**src/rtl/riscv_dbg_pkg.sv**
```systemverilog
// Shared debug-path definitions: the dump sequencer state encoding,
// the frame sync byte, and the index byte layout.
package riscv_dbg_pkg;

    localparam int unsigned RF_ADDR_W      = 5;
    localparam logic [7:0]  DUMP_SYNC_BYTE = 8'hA5;

    typedef enum logic [2:0] {
        IDLE,
        SYNC,
        IDX,
        LOAD,
        SEND,
        DONE
    } dump_state_e;

    // Index marker byte that precedes a register when indexed framing is built in.
    function automatic logic [7:0] idx_byte(input logic [RF_ADDR_W-1:0] idx);
        return {3'b000, idx};
    endfunction

endpackage

```
**src/rtl/dump_byte_serializer.sv**
```systemverilog
// Holds one register word and hands it out LSB-first, one byte per shift,
// flagging the final byte of the word.
module dump_byte_serializer #(
    parameter int unsigned DATA_W = 32
) (
    input  logic              clk,
    input  logic              reset,
    input  logic              load_i,
    input  logic [DATA_W-1:0] word_i,
    input  logic              shift_i,
    output logic [7:0]        next_byte_o,
    output logic              last_o
);

    localparam int unsigned     NUM_BYTES = DATA_W / 8;
    localparam int unsigned     CNT_W     = (NUM_BYTES > 1) ? $clog2(NUM_BYTES) : 1;
    localparam logic [CNT_W-1:0] LAST_CNT = CNT_W'(NUM_BYTES - 1);

    logic [DATA_W-1:0] word_q;
    logic [DATA_W-1:0] word_d;
    logic [DATA_W-1:0] shifted;
    logic [CNT_W-1:0]  cnt_q;
    logic [CNT_W-1:0]  cnt_d;

    // The byte on the wire is word_q[7:0]; the one after it sits just above.
    assign shifted     = word_q >> 8;
    assign next_byte_o = shifted[7:0];
    assign last_o      = (cnt_q == LAST_CNT);

    always_comb begin
        word_d = word_q;
        cnt_d  = cnt_q;
        if (load_i) begin
            word_d = word_i;
            cnt_d  = '0;
        end else if (shift_i) begin
            word_d = shifted;
            cnt_d  = cnt_q + CNT_W'(1);
        end
    end

    always_ff @(posedge clk or posedge reset) begin
        if (reset) begin
            word_q <= '0;
            cnt_q  <= '0;
        end else begin
            word_q <= word_d;
            cnt_q  <= cnt_d;
        end
    end

endmodule

```
**src/rtl/regfile_dump_sequencer.sv**
```systemverilog
// Dumps every architectural register over the debug UART byte stream while
// stalling the core. Define DUMP_INDEX_EN to prefix each register with its index.
module regfile_dump_sequencer
    import riscv_dbg_pkg::*;
#(
    parameter int unsigned NUM_REGS  = 32,
    parameter int unsigned DATA_W    = 32,
    parameter logic [7:0]  SYNC_BYTE = DUMP_SYNC_BYTE
) (
    input  logic                 clk,
    input  logic                 reset,
    input  logic                 dump_req,
    output logic [RF_ADDR_W-1:0] rf_addr,
    input  logic [DATA_W-1:0]    rf_data,
    output logic [7:0]           tx_data,
    output logic                 tx_valid,
    input  logic                 tx_ready,
    output logic                 stall_req,
    output logic                 busy,
    output logic                 dump_done
);

    localparam logic [RF_ADDR_W-1:0] LAST_IDX = RF_ADDR_W'(NUM_REGS - 1);

    dump_state_e          state_q;
    logic [RF_ADDR_W-1:0] idx_q;
    logic [7:0]           tx_data_q;
    logic                 tx_valid_q;
    logic                 busy_q;
    logic                 stall_q;
    logic                 done_q;

    logic                 accept;
    logic                 ser_load;
    logic                 ser_shift;
    logic [7:0]           ser_next_byte;
    logic                 ser_last;

    assign accept    = tx_valid_q && tx_ready;
    assign ser_load  = (state_q == LOAD);
    assign ser_shift = (state_q == SEND) && accept;

    dump_byte_serializer #(
        .DATA_W (DATA_W)
    ) u_ser (
        .clk         (clk),
        .reset       (reset),
        .load_i      (ser_load),
        .word_i      (rf_data),
        .shift_i     (ser_shift),
        .next_byte_o (ser_next_byte),
        .last_o      (ser_last)
    );

    always_ff @(posedge clk or posedge reset) begin
        if (reset) begin
            state_q    <= IDLE;
            idx_q      <= '0;
            tx_data_q  <= '0;
            tx_valid_q <= 1'b0;
            busy_q     <= 1'b0;
            stall_q    <= 1'b0;
            done_q     <= 1'b0;
        end else begin
            done_q <= 1'b0;
            unique case (state_q)
                IDLE: begin
                    if (dump_req) begin
                        state_q    <= SYNC;
                        idx_q      <= '0;
                        busy_q     <= 1'b1;
                        stall_q    <= 1'b1;
                        tx_valid_q <= 1'b1;
                        tx_data_q  <= SYNC_BYTE;
                    end
                end
                SYNC: begin
                    if (accept) begin
`ifdef DUMP_INDEX_EN
                        state_q   <= IDX;
                        tx_data_q <= idx_byte(idx_q);
`else
                        state_q    <= LOAD;
                        tx_valid_q <= 1'b0;
`endif
                    end
                end
                IDX: begin
                    if (accept) begin
                        state_q    <= LOAD;
                        tx_valid_q <= 1'b0;
                    end
                end
                // The serializer captures rf_data this same cycle; byte 0 goes straight out.
                LOAD: begin
                    state_q    <= SEND;
                    tx_valid_q <= 1'b1;
                    tx_data_q  <= rf_data[7:0];
                end
                SEND: begin
                    if (accept) begin
                        if (!ser_last) begin
                            tx_data_q <= ser_next_byte;
                        end else if (idx_q == LAST_IDX) begin
                            state_q    <= DONE;
                            tx_valid_q <= 1'b0;
                            done_q     <= 1'b1;
                        end else begin
                            idx_q <= idx_q + RF_ADDR_W'(1);
`ifdef DUMP_INDEX_EN
                            state_q   <= IDX;
                            tx_data_q <= idx_byte(idx_q + RF_ADDR_W'(1));
`else
                            state_q    <= LOAD;
                            tx_valid_q <= 1'b0;
`endif
                        end
                    end
                end
                DONE: begin
                    state_q <= IDLE;
                    idx_q   <= '0;
                    busy_q  <= 1'b0;
                    stall_q <= 1'b0;
                end
                default: begin
                    state_q <= IDLE;
                end
            endcase
        end
    end

    assign rf_addr   = idx_q;
    assign tx_data   = tx_data_q;
    assign tx_valid  = tx_valid_q;
    assign busy      = busy_q;
    assign stall_req = stall_q;
    assign dump_done = done_q;

`ifndef SYNTHESIS
    a_tx_hold: assert property (@(posedge clk) disable iff (reset)
        (tx_valid_q && !tx_ready) |=> (tx_valid_q && $stable(tx_data_q)));
    a_stall_tracks_busy: assert property (@(posedge clk) disable iff (reset)
        stall_q == busy_q);
`endif

endmodule

```
**config.mk**
```make
export PLATFORM = asap7
export DESIGN_NAME = regfile_dump_sequencer
export DESIGN_NICKNAME = d
export VERILOG_FILES = /design/src/rtl/riscv_dbg_pkg.sv /design/src/rtl/dump_byte_serializer.sv /design/src/rtl/regfile_dump_sequencer.sv
export SDC_FILE = /design/constraint.sdc
export NUM_CORES = 1
export LEC_CHECK = 0
export BUFFER_PORTS_ARGS = -buffer_cell BUFx3_ASAP7_75t_R
export CELL_PAD_IN_SITES_DETAIL_PLACEMENT = 1
export CELL_PAD_IN_SITES_GLOBAL_PLACEMENT = 1
export CORE_UTILIZATION = 48
export CORNER = BC
export DETAILED_ROUTE_END_ITERATION = 10
export PLACE_DENSITY = 0.85
export SKIP_LAST_GASP = 1
export SYNTH_ARGS = -nofsm -noshare
export SYNTH_HDL_FRONTEND = slang
export SYNTH_SLANG_ARGS = --single-unit
```
**constraint.sdc**
```tcl
# times in ps, capacitances in fF
create_clock -name clk -period 400 [get_ports clk]
set_input_delay 60 -clock clk [delete_from_list [all_inputs] [get_ports clk]]
set_output_delay 60 -clock clk [all_outputs]
set_load 5 [all_outputs]
```
**asap7_excerpts/config.mk**
```make
# Some lines of asap7/config.mk
# A value set with ?= is a default, which the design's own settings replace.
export DONT_USE_CELLS          = *x1p*_ASAP7* *xp*_ASAP7*
export DONT_USE_CELLS          += SDF* ICG*
export PLACE_DENSITY ?= 0.60
export MIN_ROUTING_LAYER       ?= M2
export MIN_CLK_ROUTING_LAYER   ?= M4
export MAX_ROUTING_LAYER       ?= M7
```
**asap7_excerpts/tech.lef**
```lef
# Some lines of asap7/lef/asap7_tech_1x_201209.lef
LAYER M1
  TYPE ROUTING ;
  DIRECTION VERTICAL ;
  PITCH 0.036 ;
  WIDTH 0.018 ;
END M1
LAYER M2
  TYPE ROUTING ;
  DIRECTION HORIZONTAL ;
  WIDTH 0.018 ;
  PITCH 0.045 0.036 ;
END M2
LAYER M3
  TYPE ROUTING ;
  DIRECTION VERTICAL ;
  PITCH 0.036 ;
  WIDTH 0.018 ;
END M3
LAYER M4
  TYPE ROUTING ;
  DIRECTION HORIZONTAL ;
  PITCH 0.048 ;
  WIDTH 0.024 ;
END M4
LAYER M5
  TYPE ROUTING ;
  DIRECTION VERTICAL ;
  PITCH 0.048 ;
  WIDTH 0.024 ;
END M5
LAYER M6
  TYPE ROUTING ;
  DIRECTION HORIZONTAL ;
  PITCH 0.064 ;
  WIDTH 0.032 ;
END M6
LAYER M7
  TYPE ROUTING ;
  DIRECTION VERTICAL ;
  PITCH 0.064 ;
  WIDTH 0.032 ;
  TYPE ROUTING ;
  DIRECTION VERTICAL ;
END M7
# Some lines of asap7/lef/asap7sc7p5t_28_R_1x_220121a.lef
SITE asap7sc7p5t
  CLASS CORE ;
  SIZE 0.054 BY 0.270 ;
END asap7sc7p5t
```
**asap7_excerpts/setRC.tcl**
```tcl
# Some lines of asap7/setRC.tcl
# Resistance in kohm and capacitance in fF, per um of wire. Final timing uses extracted values instead.
set_layer_rc -layer M2 -resistance 4.62311E-02 -capacitance 1.84542E-01
set_layer_rc -layer M3 -resistance 3.63251E-02 -capacitance 1.53955E-01
set_layer_rc -layer M4 -resistance 2.03083E-02 -capacitance 1.89434E-01
set_layer_rc -layer M5 -resistance 1.93005E-02 -capacitance 1.71593E-01
set_layer_rc -layer M6 -resistance 1.18619E-02 -capacitance 1.76146E-01
set_layer_rc -layer M7 -resistance 1.25311E-02 -capacitance 1.47030E-01
set_wire_rc -signal -resistance 3.23151E-02 -capacitance 1.73323E-01
set_wire_rc -clock -resistance 5.13971E-02 -capacitance 1.44549E-01
```
**asap7_excerpts/cells.lib**
```liberty
/* Excerpt of the cell library that the flow read, with its values unchanged. It holds, for a
   selection of cell families, the type with the most total area after synthesis (run 1). It also
   covers part of the worst setup path after layout (run 1). Some of that path's arcs have their
   delay table, with only the index points near the path's slews and loads. Of an arc's conditions,
   only those that set its delay on the path are kept. Further tables are examples, with their first
   few index points only. All files have the units and conditions of the first. Other cells,
   attributes and tables are omitted. */
/* asap7/lib/NLDM/asap7sc7p5t_AO_RVT_FF_nldm_211120.lib.gz */
library (asap7sc7p5t_AO_RVT_FF_nldm_211120) {
  delay_model : table_lookup;
  capacitive_load_unit (1,ff);
  leakage_power_unit : "1pW";
  time_unit : "1ps";
  voltage_unit : "1V";
  nom_temperature : 0;
  nom_voltage : 0.77;
  operating_conditions (PVT_0P77V_0C) {
    process : 1;
    temperature : 0;
    voltage : 0.77;
  }
  lu_table_template (delay_template_7x7_x1) {
    variable_1 : input_net_transition;
    variable_2 : total_output_net_capacitance;
  }
  cell (AO21x1_ASAP7_75t_R) {
    area : 0.08748;
    leakage_power () {
      value : 82.0151;
    }
    pin (Y) {
      direction : output;
      function : "(A1 * A2) + (B)";
    }
    pin (A1) {
      direction : input;
      capacitance : 0.620008;
    }
    pin (A2) {
      direction : input;
      capacitance : 0.634173;
    }
    pin (B) {
      direction : input;
      capacitance : 0.634463;
    }
  }
  cell (AO21x2_ASAP7_75t_R) {
    area : 0.10206;
    pin (Y) {
      direction : output;
      function : "(A1 * A2) + (B)";
      timing () {
        related_pin : "B";
        timing_sense : positive_unate;
        timing_type : combinational;
        when : "(!A1 * A2)";
        cell_fall (delay_template_7x7_x1) {
          index_1 ("10, 20");
          index_2 ("1.44, 2.88");
          values ( \
            "19.3055, 21.7976", \
            "21.5549, 24.0298" \
          );
        }
      }
    }
    pin (A1) {
      direction : input;
      capacitance : 0.619635;
    }
    pin (A2) {
      direction : input;
      capacitance : 0.635558;
    }
    pin (B) {
      direction : input;
      capacitance : 0.635811;
    }
  }
}
/* asap7/lib/NLDM/asap7sc7p5t_INVBUF_RVT_FF_nldm_220122.lib.gz */
library (asap7sc7p5t_INVBUF_RVT_FF_nldm_211120) {
  lu_table_template (delay_template_7x7_x1) {
    variable_1 : input_net_transition;
    variable_2 : total_output_net_capacitance;
  }
  cell (BUFx3_ASAP7_75t_R) {
    area : 0.08748;
    pin (Y) {
      direction : output;
      function : "A";
      timing () {
        related_pin : "A";
        timing_sense : positive_unate;
        timing_type : combinational;
        cell_rise (delay_template_7x7_x1) {
          index_1 ("80, 160");
          index_2 ("11.52, 23.04");
          values ( \
            "34.2457, 44.549", \
            "40.4207, 50.6544" \
          );
        }
      }
    }
    pin (A) {
      direction : input;
      capacitance : 0.693513;
    }
  }
  cell (INVx1_ASAP7_75t_R) {
    area : 0.04374;
    pin (Y) {
      direction : output;
      function : "!A";
      timing () {
        related_pin : "A";
        timing_sense : negative_unate;
        timing_type : combinational;
        cell_rise (delay_template_7x7_x1) {
          index_1 ("40, 80");
          index_2 ("2.88, 5.76");
          values ( \
            "21.4407, 30.6086", \
            "28.861, 41.2033" \
          );
        }
      }
    }
    pin (A) {
      direction : input;
      capacitance : 0.683716;
    }
  }
}
/* asap7/lib/NLDM/asap7sc7p5t_OA_RVT_FF_nldm_211120.lib.gz */
library (asap7sc7p5t_OA_RVT_FF_nldm_211120) {
  lu_table_template (delay_template_7x7_x1) {
    variable_1 : input_net_transition;
    variable_2 : total_output_net_capacitance;
  }
  cell (OA211x2_ASAP7_75t_R) {
    area : 0.11664;
    leakage_power () {
      value : 109.87;
    }
    pin (Y) {
      direction : output;
      function : "(A1 * B * C) + (A2 * B * C)";
      timing () {
        related_pin : "B";
        timing_sense : positive_unate;
        timing_type : combinational;
        when : "(A1 * A2 * C)";
        cell_fall (delay_template_7x7_x1) {
          index_1 ("10, 20");
          index_2 ("1.44, 2.88");
          values ( \
            "27.1545, 30.0301", \
            "30.2822, 33.1619" \
          );
        }
      }
    }
    pin (A1) {
      direction : input;
      capacitance : 0.541166;
    }
    pin (A2) {
      direction : input;
      capacitance : 0.570419;
    }
    pin (B) {
      direction : input;
      capacitance : 0.437017;
    }
    pin (C) {
      direction : input;
      capacitance : 0.447261;
    }
  }
}
/* asap7/lib/NLDM/asap7sc7p5t_SIMPLE_RVT_FF_nldm_211120.lib.gz */
library (asap7sc7p5t_SIMPLE_RVT_FF_nldm_250407) {
  lu_table_template (delay_template_7x7) {
    variable_1 : input_net_transition;
    variable_2 : total_output_net_capacitance;
  }
  cell (AND4x1_ASAP7_75t_R) {
    area : 0.10206;
    pin (Y) {
      direction : output;
      function : "(A * B * C * D)";
      timing () {
        related_pin : "B";
        timing_sense : positive_unate;
        timing_type : combinational;
        cell_rise (delay_template_7x7) {
          index_1 ("20, 40, 80");
          index_2 ("11.52, 23.04");
          values ( \
            "54.8652, 85.2012", \
            "58.3775, 88.7442", \
            "63.3393, 93.8658" \
          );
        }
      }
    }
    pin (A) {
      direction : input;
      capacitance : 0.65759;
    }
    pin (B) {
      direction : input;
      capacitance : 0.613859;
    }
    pin (C) {
      direction : input;
      capacitance : 0.612111;
    }
    pin (D) {
      direction : input;
      capacitance : 0.630056;
    }
  }
  cell (NAND2x1_ASAP7_75t_R) {
    area : 0.08748;
    pin (Y) {
      direction : output;
      function : "(!A) + (!B)";
      timing () {
        related_pin : "B";
        timing_sense : negative_unate;
        timing_type : combinational;
        cell_fall (delay_template_7x7) {
          index_1 ("10, 20, 40");
          index_2 ("0.72, 1.44");
          values ( \
            "6.2146, 8.04685", \
            "7.52647, 9.95867", \
            "9.01385, 12.2779" \
          );
        }
      }
    }
    pin (A) {
      direction : input;
      capacitance : 1.07898;
    }
    pin (B) {
      direction : input;
      capacitance : 1.08055;
    }
  }
}
/* asap7/lib/NLDM/asap7sc7p5t_SEQ_RVT_FF_nldm_220123.lib */
library (asap7sc7p5t_SEQ_RVT_FF_nldm_220123) {
  lu_table_template (delay_template_7x7) {
    variable_1 : input_net_transition;
    variable_2 : total_output_net_capacitance;
  }
  power_lut_template (passive_power_template_7x1) {
    variable_1 : input_transition_time;
  }
  cell (DFFASRHQNx1_ASAP7_75t_R) {
    area : 0.37908;
    leakage_power () {
      value : 190.671;
    }
    pin (QN) {
      direction : output;
      function : "IQN";
      timing () {
        related_pin : "CLK";
        timing_sense : non_unate;
        timing_type : rising_edge;
        cell_fall (delay_template_7x7) {
          index_1 ("20, 40, 80");
          index_2 ("5.76, 11.52, 23.04");
          values ( \
            "60.73, 76.2625, 103.966", \
            "64.8754, 80.4174, 108.155", \
            "70.3828, 85.9414, 113.695" \
          );
        }
      }
    }
    pin (CLK) {
      direction : input;
      capacitance : 0.503152;
      internal_power () {
        when : "(!D * !RESETN * !SETN * !QN)";
        rise_power (passive_power_template_7x1) {
          index_1 ("5, 10");
          values ( \
            "0.3345, 0.32966" \
          );
        }
      }
    }
    pin (D) {
      direction : input;
      capacitance : 0.623429;
    }
    pin (RESETN) {
      direction : input;
      capacitance : 0.802909;
    }
    pin (SETN) {
      direction : input;
      capacitance : 1.16446;
    }
    ff (IQN,IQNN) {
      clear : "!SETN";
      clocked_on : "CLK";
      next_state : "!D";
      preset : "!RESETN";
    }
  }
}
```
Cells and area after synthesis (run 1), for the excerpt's cell types.
Cells by type: DFFASRHQNx1 (count 45, total area 17.059 um2); AO21x1 (count 27, total area 2.362 um2); OA211x2 (count 15, total area 1.750 um2); INVx1 (count 38, total area 1.662 um2); NAND2x1 (count 15, total area 1.312 um2); AO21x2 (count 8, total area 0.816 um2); AND4x1 (count 4, total area 0.408 um2); types not in the excerpt (23) (count 113, total area 11.504 um2); total (count 265, total area 36.873 um2).

Slew, load and delay along the final worst setup path (run 1). With extracted wires. A load is pins plus wire; the timer also models wire resistance, so a delay can differ from the table's value at that load.

Kind: reg-to-reg. Clock arrival at the launching flip-flop: 40.8 ps.

Arc by arc: DFFASRHQNx1 (arc CLK -> QN, edge in and out rise -> fall, input wire delay 0.0 ps, slew at the input 32.7 ps, output load 11.83 fF, arc delay 79.2 ps, arrival at the output 120.0 ps); INVx1 (arc A -> Y, edge in and out fall -> rise, input wire delay 0.6 ps, slew at the input 71.4 ps, output load 3.57 fF, arc delay 29.8 ps, arrival at the output 150.4 ps); AND4x1 (arc B -> Y, edge in and out rise -> rise, input wire delay 0.6 ps, slew at the input 38.6 ps, output load 21.10 fF, arc delay 80.2 ps, arrival at the output 231.3 ps); BUFx3 (arc A -> Y, edge in and out rise -> rise, input wire delay 1.8 ps, slew at the input 138.0 ps, output load 12.86 fF, arc delay 39.3 ps, arrival at the output 272.4 ps); NAND2x1 (arc B -> Y, edge in and out rise -> fall, input wire delay 0.9 ps, slew at the input 31.8 ps, output load 0.65 fF, arc delay 8.1 ps, arrival at the output 281.3 ps); OA211x2 (arc B -> Y, edge in and out fall -> fall, input wire delay 0.1 ps, slew at the input 10.6 ps, output load 0.79 fF, arc delay 26.0 ps, arrival at the output 307.4 ps); AO21x2 (arc B -> Y, edge in and out fall -> fall, input wire delay 0.1 ps, slew at the input 10.5 ps, output load 0.69 fF, arc delay 18.1 ps, arrival at the output 325.6 ps).

Arrival time: 325.7 ps. Required time: 438.1 ps. Setup slack: 112.4 ps.

==> results.cfg, run 1 <==
[run_status]
outcome = completed

[floorplan]
start_util_pct = 49.1
die_area_um2 = 116
fp.dieH_um = 10.8
pin_count = 53
core-area_um2 = 75.1
fp.dieW_um = 10.8
num_rows = 32

[synth]
synth_top_area_share_pct = 46.3
synth-seq-cells = 45
synthArstFlopShare_pct = 100
avgSynthCellArea_um2 = 0.139
synth.cell_area_um2 = 36.9
synth_area_leaders = DFFASRHQNx1 46%, AO21x1 6.4%, OA211x2 4.7%
ys_warn_count = 1
synthFlopType = DFFASRHQNx1
synthDistinctLibCells = 30
postSynthCellCount = 265
ys_seq_area_share_pct = 46.3
synth_top_cell_by_area = DFFASRHQNx1

[placed_design]
io_buffers = 52
dp_hpwl_um = 571
place_congestion = 0.563
numPlacedInstances = 411

[global_route]
grt_max_degree = 30
grt_usage_pct = 8.40
grt_pass1_wl_mm = 1.25
grt.overflow.total = 0
grt_pass1_vias = 2757

[clocking]
clock-sinks = 45
clk_latency_ps = 42
clk_pin_slew_ps = 33
cts_root_buf = BUFx2
hold_buffers = 0
htree_levels = 2
cts-resized-gates = 0
cts_tree = done
cts_setup_buffers = 0
numCtsBuffers = 5
clock_path_buffers = 2

[sta]
setup_viol = 0
final_hold_viol_count = 0
slew_headroom_pct = 43.5
fin_crit_ps = 288
fin_crit_sh_pct = 71.9
finalMaxSlewViolations = 0
rsz0062_at_grt = no
max_freq_mhz = 3480
finClkSkew_ps = 4.80
tightestPinTransition_ps = 181
final.setup.tns_ps = 0

[power]
p_leak_nw = 21.7
vdd_drop_max_mv = 4.40
power.density_mw_per_mm2 = 20300

[route]
drc = 0
wire_per_inst_um = 1.79
viasPerCell = 6.42
dr.pass1.iters = 3
routed_wl_um = 752
ant_nets = 0
wl_m4_um = 59
route.m3.wl_um = 387
vias = 2692
routed.top_layer = M5
drt_iter0_markers = 73
wl_m2_um = 278

[job]
maxCapViolations = 0

[final_layout]
diodes = 0
final_cell_mix = 55 x BUFx3, 45 x DFFASRHQNx1, 45 x TIEHIx1, 38 x INVx1, 27 x AO21x1
drive_gt1_share_pct = 34.1
finalNonFillerCells = 419
fillers = 581
area_growth_pct = 21.1
final_common_cell = BUFx3
nets = 390

[setup_path]
cp_slowest_cell = AND4x1
crit_family = simple AND/OR/NAND/NOR gates
crit_start = state_q[2]$_DFFE_PP0P_
crit_cells = 6
rr_worst_depth = 6
crit_chain = INVx1 > AND4x1 > BUFx3 > NAND2x1 > OA211x2 > AO21x2
critPathKind = reg2reg
critPathMaxFanout = 24
regToRegSetupSlack_ps = 112
critPathRequiredTime_ps = 438
cp.arrival_ps = 326
r2r-end = u_ser.word_q[23]$_DFFE_PP0P_
cp-start-kind = flip-flop
critPathCapture = u_ser.word_q[23]$_DFFE_PP0P_
path_buf_inv = 2
critPathMaxStageDelay_ps = 80
end_kind = flip-flop
r2r-start = state_q[2]$_DFFE_PP0P_

[worst_hold_path]
hold_class = in2reg
==> flip-flops by register name, indices dropped and copies added (netlist names) <==
register / flops
state_q: 3
tx_valid: 1
rf_addr: 5
stall_req: 1
tx_data: 8
dump_done: 1
u_ser.cnt_q: 2
u_ser.word_q: 24
==> metrics by stage <==
stage	cell area (um2)	hold slack (ps)	utilization [%]	setup WS [ps]	total power, W
2_1_floorplan	38.8	36.9	-	201	0.000747
3_3_place_gp	43.8	38.1	58.3	126	0.000798
3_5_place_dp	43.8	38.2	58.3	120	0.000806
4_1_cts	44.7	26.6	59.5	115	0.000909
5_1_grt	44.7	24.4	59.5	103	0.000939
6_report	44.7	27.2	59.5	112	0.000907
==> kinds of logic after synthesis <==
group | Yosys count | share of synthesized area [%]
buf+inv | 56 | 9.25
flops | 45 | 46.3
compound gates | 92 | 26.7
simple gates | 71 | 17.7
other cells | 1 | 0.119
==> metal layers <==
layer	up-vias	GRT usage [%]
M1	1036	-
M2	1484	17.7
M3	141	18.2
M4	31	2.44
M5	0	2.46
M6	0	0
M7	-	0
==> final cells by class <==
class / count / area [um2] / share of cell area [%]
tie: 45 / 1.97 / 4.41
sequential: 45 / 17.1 / 38.2
multi-input combinational: 163 / 16.4 / 36.6
tap: 64 / 1.87 / 4.18
inverter: 39 / 1.72 / 3.85
clock buffer: 7 / 0.773 / 1.73
clock inverter: 1 / 0.102 / 0.229
timing repair buffer: 55 / 4.81 / 10.8
==> how the worst min path moves through the flow <==
stage                           startpoint  cells past startpoint                     endpoint  slack, ps
global route                    rf_data[9]                      2  u_ser.word_q[9]$_DFFE_PP0P_         24
detailed placement  tx_data[5]$_DFFE_PP0P_                      1       tx_data[5]$_DFFE_PP0P_         38
CTS                             rf_data[8]                      2  u_ser.word_q[8]$_DFFE_PP0P_         27
floorplan           tx_data[0]$_DFFE_PP0P_                      1       tx_data[0]$_DFFE_PP0P_         37
finish                          rf_data[9]                      2  u_ser.word_q[9]$_DFFE_PP0P_         27
global placement    tx_data[7]$_DFFE_PP0P_                      1       tx_data[7]$_DFFE_PP0P_         38
==> report_power, final <==
| part | switching, W | internal, W |
|---|---|---|
| logic | 0.000221 | 0.000254 |
| registers | 0.0000644 | 0.000262 |
| clock network | 0.0000582 | 0.0000477 |
| total | 0.000343 | 0.000564 |
==> cell usage after synthesis (5+ instances only) <==
| master | number |
|---|---|
| OAI21x1 | 13 |
| AND3x1 | 12 |
| AO221x1 | 6 |
| AO21x1 | 27 |
| AO21x2 | 8 |
| NAND2x1 | 15 |
| INVx1 | 38 |
| OA211x2 | 15 |
| AO32x1 | 5 |
| OR3x1 | 7 |
| AND2x2 | 8 |
| OR2x2 | 9 |
| NOR2x1 | 10 |
| OA21x2 | 15 |
| BUFx2 | 12 |
| DFFASRHQNx1 | 45 |
Note: power is estimated with default switching activity, not from simulation.
==> run 2: changes to the inputs <==
--- a/config.mk
+++ b/config.mk
@@ -8,10 +8,10 @@
 export BUFFER_PORTS_ARGS = -buffer_cell BUFx3_ASAP7_75t_R
 export CELL_PAD_IN_SITES_DETAIL_PLACEMENT = 1
 export CELL_PAD_IN_SITES_GLOBAL_PLACEMENT = 1
-export CORE_UTILIZATION = 48
+export CORE_UTILIZATION = 40
 export CORNER = BC
 export DETAILED_ROUTE_END_ITERATION = 10
-export PLACE_DENSITY = 0.85
+export PLACE_DENSITY = 0.75
 export SKIP_LAST_GASP = 1
 export SYNTH_ARGS = -nofsm -noshare
 export SYNTH_HDL_FRONTEND = slang
==> constraint.sdc (replaced) <==
# times in ps, capacitances in fF
create_clock -name clk -period 260 [get_ports clk]
set_input_delay 39 -clock clk [delete_from_list [all_inputs] [get_ports clk]]
set_output_delay 39 -clock clk [all_outputs]
set_load 5 [all_outputs]
==> run 2 against run 1 <==
  * Count of clock-buffer cells in the layout shrank 1
  * Via count shrank 1.7%
  * Largest cell class unchanged
  * Register-to-register slack lost 60 ps
  * Routed wire length grew 1.2%
  * Global-route usage shrank 1.2 points
  * Clock power grew 12%
  * Maximum frequency grew 39%
  * Flip-flop and latch count is the same
  * Die area grew 16%
  * First-iteration DRC count shrank 11%
  * Critical path depth is the same
  * Non-clock buffer count grew 4
  * Largest power group unchanged
==> results.cfg, run 2 (same netlist as run 1, synthesis figures left out) <==
[sta]
final_hold_viol_count = 0
tightestPinTransition_ps = 115
fin_crit_ps = 207
fin_crit_sh_pct = 79.7
final.setup.tns_ps = 0
setup_viol = 0
finalMaxSlewViolations = 0
max_freq_mhz = 4830
rsz0062_at_grt = no
slew_headroom_pct = 64.1
finClkSkew_ps = 3.99

[global_route]
grt_usage_pct = 7.19
grt.overflow.total = 0
grt_pass1_vias = 2636
grt_max_degree = 46
grt_pass1_wl_mm = 1.26

[power]
internal_power_w = 0.000836
sw_frac_of_total_pct = 38.5
power_frac_seq_pct = 35.2
power_frac_comb_pct = 56.0
clock_power_share_pct = 8.8
vdd_drop_max_mv = 5.70
net-switching-power_w = 0.000524
power.density_mw_per_mm2 = 30300
p_leak_nw = 21.9

[setup_path]
cp-start-kind = flip-flop
cp.arrival_ps = 235
crit_chain = INVx2 > AND4x1 > BUFx6f > OR2x2 > OA211x2 > AO21x1
rr_worst_depth = 6
crit_family = flip-flops
path_buf_inv = 2
r2r-start = tx_valid$_DFFE_PP0P_
end_kind = flip-flop
critPathMaxStageDelay_ps = 56
regToRegSetupSlack_ps = 53
cp_slowest_cell = DFFASRHQNx1
critPathKind = reg2reg
r2r-end = u_ser.word_q[11]$_DFFE_PP0P_
critPathRequiredTime_ps = 287
critPathMaxFanout = 36

[worst_hold_path]
min_to = u_ser.word_q[10]$_DFFE_PP0P_
min_from = rf_data[10]
hold_class = in2reg
hold_depth = 2

[final_layout]
regMostFlops = u_ser.word_q
final_cell_mix = 58 x BUFx3, 45 x DFFASRHQNx1, 45 x TIEHIx1, 38 x INVx1, 27 x AO21x1
area_growth_pct = 21.8
fillers = 675
nets = 394
drive_gt1_share_pct = 34.6
diodes = 0
multi_input_area_um2 = 16.4
design_area_um2 = 44.9
largest_reg_flops = 24
ff_latch_area_um2 = 17.1
final_common_cell = BUFx3

[placed_design]
io_buffers = 52
dp_hpwl_um = 577
place_congestion = 0.548
placed_cell_area_um2 = 44.4

[clocking]
clk_latency_ps = 41
hold_buffers = 0
cts_setup_buffers = 0
numCtsBuffers = 5
cts_tree = done
cts_root_buf = BUFx2
cts-resized-gates = 0
clk_pin_slew_ps = 31
clock-sinks = 45
htree_levels = 2
clock_path_buffers = 2

[route]
drt_iter0_markers = 65
ant_nets = 0
drc = 0
wire_per_inst_um = 1.78
routed_wl_um = 761
viasPerCell = 6.18
vias = 2645
dr.pass1.iters = 3

[floorplan]
num_rows = 35
die_area_um2 = 135
fp.dieW_um = 11.6
pin_count = 53
core-area_um2 = 90.3
fp.dieH_um = 11.6
start_util_pct = 40.8

[job]
maxCapViolations = 0

[run_status]
outcome = completed
## run 2: cell count changes in the layout (fill, tap and decap cells not counted), sizes merged
| cell | delta |
|---|---|
| BUF | +3 |
## run 2: worst max-delay path by stage
| stage | depth (start not counted) | start | end |
|---|---|---|---|
| finish | 6 | tx_valid$_DFFE_PP0P_ | u_ser.word_q[11]$_DFFE_PP0P_ |
| global route | 6 | tx_valid$_DFFE_PP0P_ | u_ser.word_q[11]$_DFFE_PP0P_ |
| CTS | 5 | u_ser.cnt_q[0]$_DFFE_PP0P_ | tx_data[4]$_DFFE_PP0P_ |
| detailed placement | 5 | u_ser.cnt_q[0]$_DFFE_PP0P_ | tx_data[4]$_DFFE_PP0P_ |
| global placement | 5 | u_ser.cnt_q[0]$_DFFE_PP0P_ | tx_data[1]$_DFFE_PP0P_ |
| floorplan | 6 | state_q[2]$_DFFE_PP0P_ | tx_data[0]$_DFFE_PP0P_ |
## run 2: cell type report
class / instances / area share (%)
tap: 70 / 4.55
inverter: 39 / 3.83
clock buffer: 6 / 0.974
tie: 45 / 4.38
timing repair buffer: 59 / 11.6
clock inverter: 1 / 0.227
sequential: 45 / 38.0
multi-input combinational: 163 / 36.4
## run 2: power by group through the flow
| stage | logic (W) | registers (W) | clock network, W |
|---|---|---|---|
| 6_report | 0.000762 | 0.000479 | 0.000119 |
| 5_1_grt | 0.000801 | 0.000486 | 0.000129 |
| 4_1_cts | 0.000767 | 0.000480 | 0.000123 |
| 3_5_place_dp | 0.000765 | 0.000488 | 0 |
| 3_3_place_gp | 0.000756 | 0.000485 | 0 |
| 2_1_floorplan | 0.000668 | 0.000481 | 0 |
## run 2: stage by stage
step | worst slack (ps) | power (W) | std cells | utilization [%] | hold WS, ps
after detailed placement | 59.8 | 0.00125 | 421 | 49.1 | 38.6
after global placement | 62.5 | 0.00124 | 421 | 49.1 | 39.0
after floorplan | 72.8 | 0.00115 | 309 | - | 36.9
final | 52.8 | 0.00136 | 428 | 49.7 | 6.38
after CTS | 55.3 | 0.00137 | 428 | 49.7 | 6.07
after global routing | 47.8 | 0.00142 | 428 | 49.7 | 3.74
## run 2: layer usage
layer	global-route usage [%]	share of wire, %	wire (um)	vias to the layer above
M1	-	-	-	1043
M2	16.2	39	295	1428
M3	14.4	49	372	137
M4	2.19	7.8	59	37
M5	2.39	4.3	33	0
M6	0	0	0	0
M7	0	0	0	-
==> run 3: changes to the inputs <==
==> constraint.sdc (replaced) <==
# times in ps, capacitances in fF
create_clock -name clk -period 180 [get_ports clk]
set_input_delay 27 -clock clk [delete_from_list [all_inputs] [get_ports clk]]
set_output_delay 27 -clock clk [all_outputs]
set_load 5 [all_outputs]
==> run 3 against run 2 <==
  * The run now ends with negative setup slack unresolved
  * Via count rose by 11%
  * Clock skew rose by 0.21 ps
  * Critical path depth did not move
  * Final area rose by 12%
  * Clock power rose by 56%
  * Maximum frequency rose by 14%
  * Count of clock-buffer cells in the layout did not move
  * Flip-flop and latch count did not move
  * Final cell count rose by 14%
  * Combinational power rose by 69%
  * Setup slack got worse by 54 ps
==> results.cfg, run 3 (same netlist as run 1, synthesis figures left out) <==
[global_route]
grt_pass1_vias = 2854
grt_max_degree = 32
grt_usage_pct = 7.57
grt_pass1_wl_mm = 1.34
grt.overflow.total = 0

[placed_design]
placed_cell_area_um2 = 47.1
post-place-ws_ps = 0.340
io_buffers = 52
place_congestion = 0.561
dp_hpwl_um = 618

[clocking]
clk_latency_ps = 42
clk_pin_slew_ps = 33
htree_levels = 2
cts_tree = done
cts_root_buf = BUFx2
clock_path_buffers = 2
numCtsBuffers = 5
clock-sinks = 45

[floorplan]
fp.dieH_um = 11.6
start_util_pct = 40.8
fp.dieW_um = 11.6
die_area_um2 = 135
num_rows = 35
core-area_um2 = 90.3
pin_count = 53

[route]
dr.pass1.iters = 3
routed_wl_um = 827
wire_per_inst_um = 1.70
drt_iter0_markers = 98
wl_m4_um = 68
vias = 2930
route.m3.wl_um = 410
drc = 0
viasPerCell = 6.02
wl_m2_um = 324
ant_nets = 0

[setup_path]
critPathMaxFanout = 9
end_kind = flip-flop
cp.arrival_ps = 210
cp-start-kind = flip-flop
r2r-start = state_q[0]$_DFFE_PP0P_
regToRegSetupSlack_ps = -1
r2r-end = u_ser.word_q[10]$_DFFE_PP0P_
critPathKind = reg2reg
critPathRequiredTime_ps = 209
rr_worst_depth = 6

[final_layout]
fillers = 697
design_area_um2 = 50.2
largest_reg_flops = 24
final_cell_mix = 83 x BUFx3, 45 x DFFASRHQNx1, 45 x TIEHIx1, 38 x INVx1, 32 x BUFx2
area_growth_pct = 36.2
ff_latch_area_um2 = 17.1
final_common_cell = BUFx3
nets = 452
multi_input_area_um2 = 16.5
regMostFlops = u_ser.word_q
diodes = 0
drive_gt1_share_pct = 45.1

[sta]
fin_crit_ps = 181
final_hold_viol_count = 0
fin_crit_sh_pct = 101
setup_ws_ps = -1.34
tightestPinTransition_ps = 74.4
rsz0062_at_grt = yes
finalMaxSlewViolations = 0
setup_viol = 2
max_freq_mhz = 5510
slew_headroom_pct = 76.7
finClkSkew_ps = 4.20

[power]
p_total_w = 0.00216
vdd_drop_max_mv = 9.08
power.density_mw_per_mm2 = 43000
p_leak_nw = 27.0

[worst_hold_path]
hold_class = in2reg
hold_depth = 3
min_to = u_ser.word_q[8]$_DFFE_PP0P_
min_from = rf_data[8]

[job]
maxCapViolations = 0

[run_status]
violations = negative setup slack
outcome = complete, but fails checks
==> run 3: cell types whose count changed in the layout (fill, tap and decap cells not counted), sizes merged <==
cell,delta
INV,+1
BUF,+58
==> run 3: what timing repair did <==
| action | CTS | global route |
|---|---|---|
| resized for setup | 0 | 4 |
| pin swaps | 0 | 4 |
| setup endpoints to repair | 16 | 31 |
| setup buffers | 1 | 4 |
| hold buffers | 25 | 0 |
| cloned | 0 | 1 |
| hold endpoints to repair | 38 | 0 |
==> run 3: final cells by class <==
type / count / share of cell area (%)
tie cells: 45 / 3.92
clock buffers: 6 / 0.871
multi-input cells: 163 / 32.9
repair buffers: 117 / 20.5
well taps: 70 / 4.06
clock inverters: 2 / 0.348
inverters: 39 / 3.45
flip-flops and latches: 45 / 34.0
==> run 3: worst max-delay path, cell delays in order, from the launching register on <==
cell and delay, ps:
DFFASRHQNx1 55, AND2x4 18, AND4x2 31, BUFx6f 17
OR2x2 14, OA211x2 19, AO21x1 12
==> run 3: layer usage <==
layer | part of all wire [%] | global-route usage [%] | up-vias
M1 | - | - | 1160
M2 | 39 | 16.9 | 1593
M3 | 50 | 15.9 | 146
M4 | 8.2 | 2.13 | 31
M5 | 2.8 | 1.99 | 0
M6 | 0 | 0 | 0
M7 | 0 | 0 | -
==> run 3: per-stage QoR <==
step / std cells / utilization, % / TNS (ps) / hold WS [ps]
after floorplan: 309 / - / -4.21 / 29.9
final: 487 / 55.6 / -1.71 / 4.84
after detailed placement: 448 / 52.2 / 0 / 38.4
after global routing: 487 / 55.6 / -30.6 / 2.35
after CTS: 482 / 54.9 / -2.48 / 4.20
after global placement: 448 / 52.2 / 0 / 38.1
==> run 3: worst max-delay path by stage <==
stage	slack, ps	endpoint	from	depth (start not counted)
after floorplan	-0.5	u_ser.word_q[16]$_DFFE_PP0P_	tx_valid$_DFFE_PP0P_	7
after global placement	2	u_ser.word_q[16]$_DFFE_PP0P_	state_q[0]$_DFFE_PP0P_	6
after detailed placement	0.3	u_ser.word_q[16]$_DFFE_PP0P_	state_q[0]$_DFFE_PP0P_	6
after CTS	-0.8	u_ser.word_q[24]$_DFFE_PP0P_	state_q[0]$_DFFE_PP0P_	6
after global routing	-3	u_ser.word_q[10]$_DFFE_PP0P_	state_q[0]$_DFFE_PP0P_	6
final	-1	u_ser.word_q[10]$_DFFE_PP0P_	state_q[0]$_DFFE_PP0P_	6
==> run 3: where the power goes <==
group	switching, W	internal (W)	leakage, nW
clock network	0.000132	0.0000535	0.391
logic	0.000583	0.000709	21.5
registers	0.0000994	0.000583	5.12
total	0.000815	0.00135	27.0
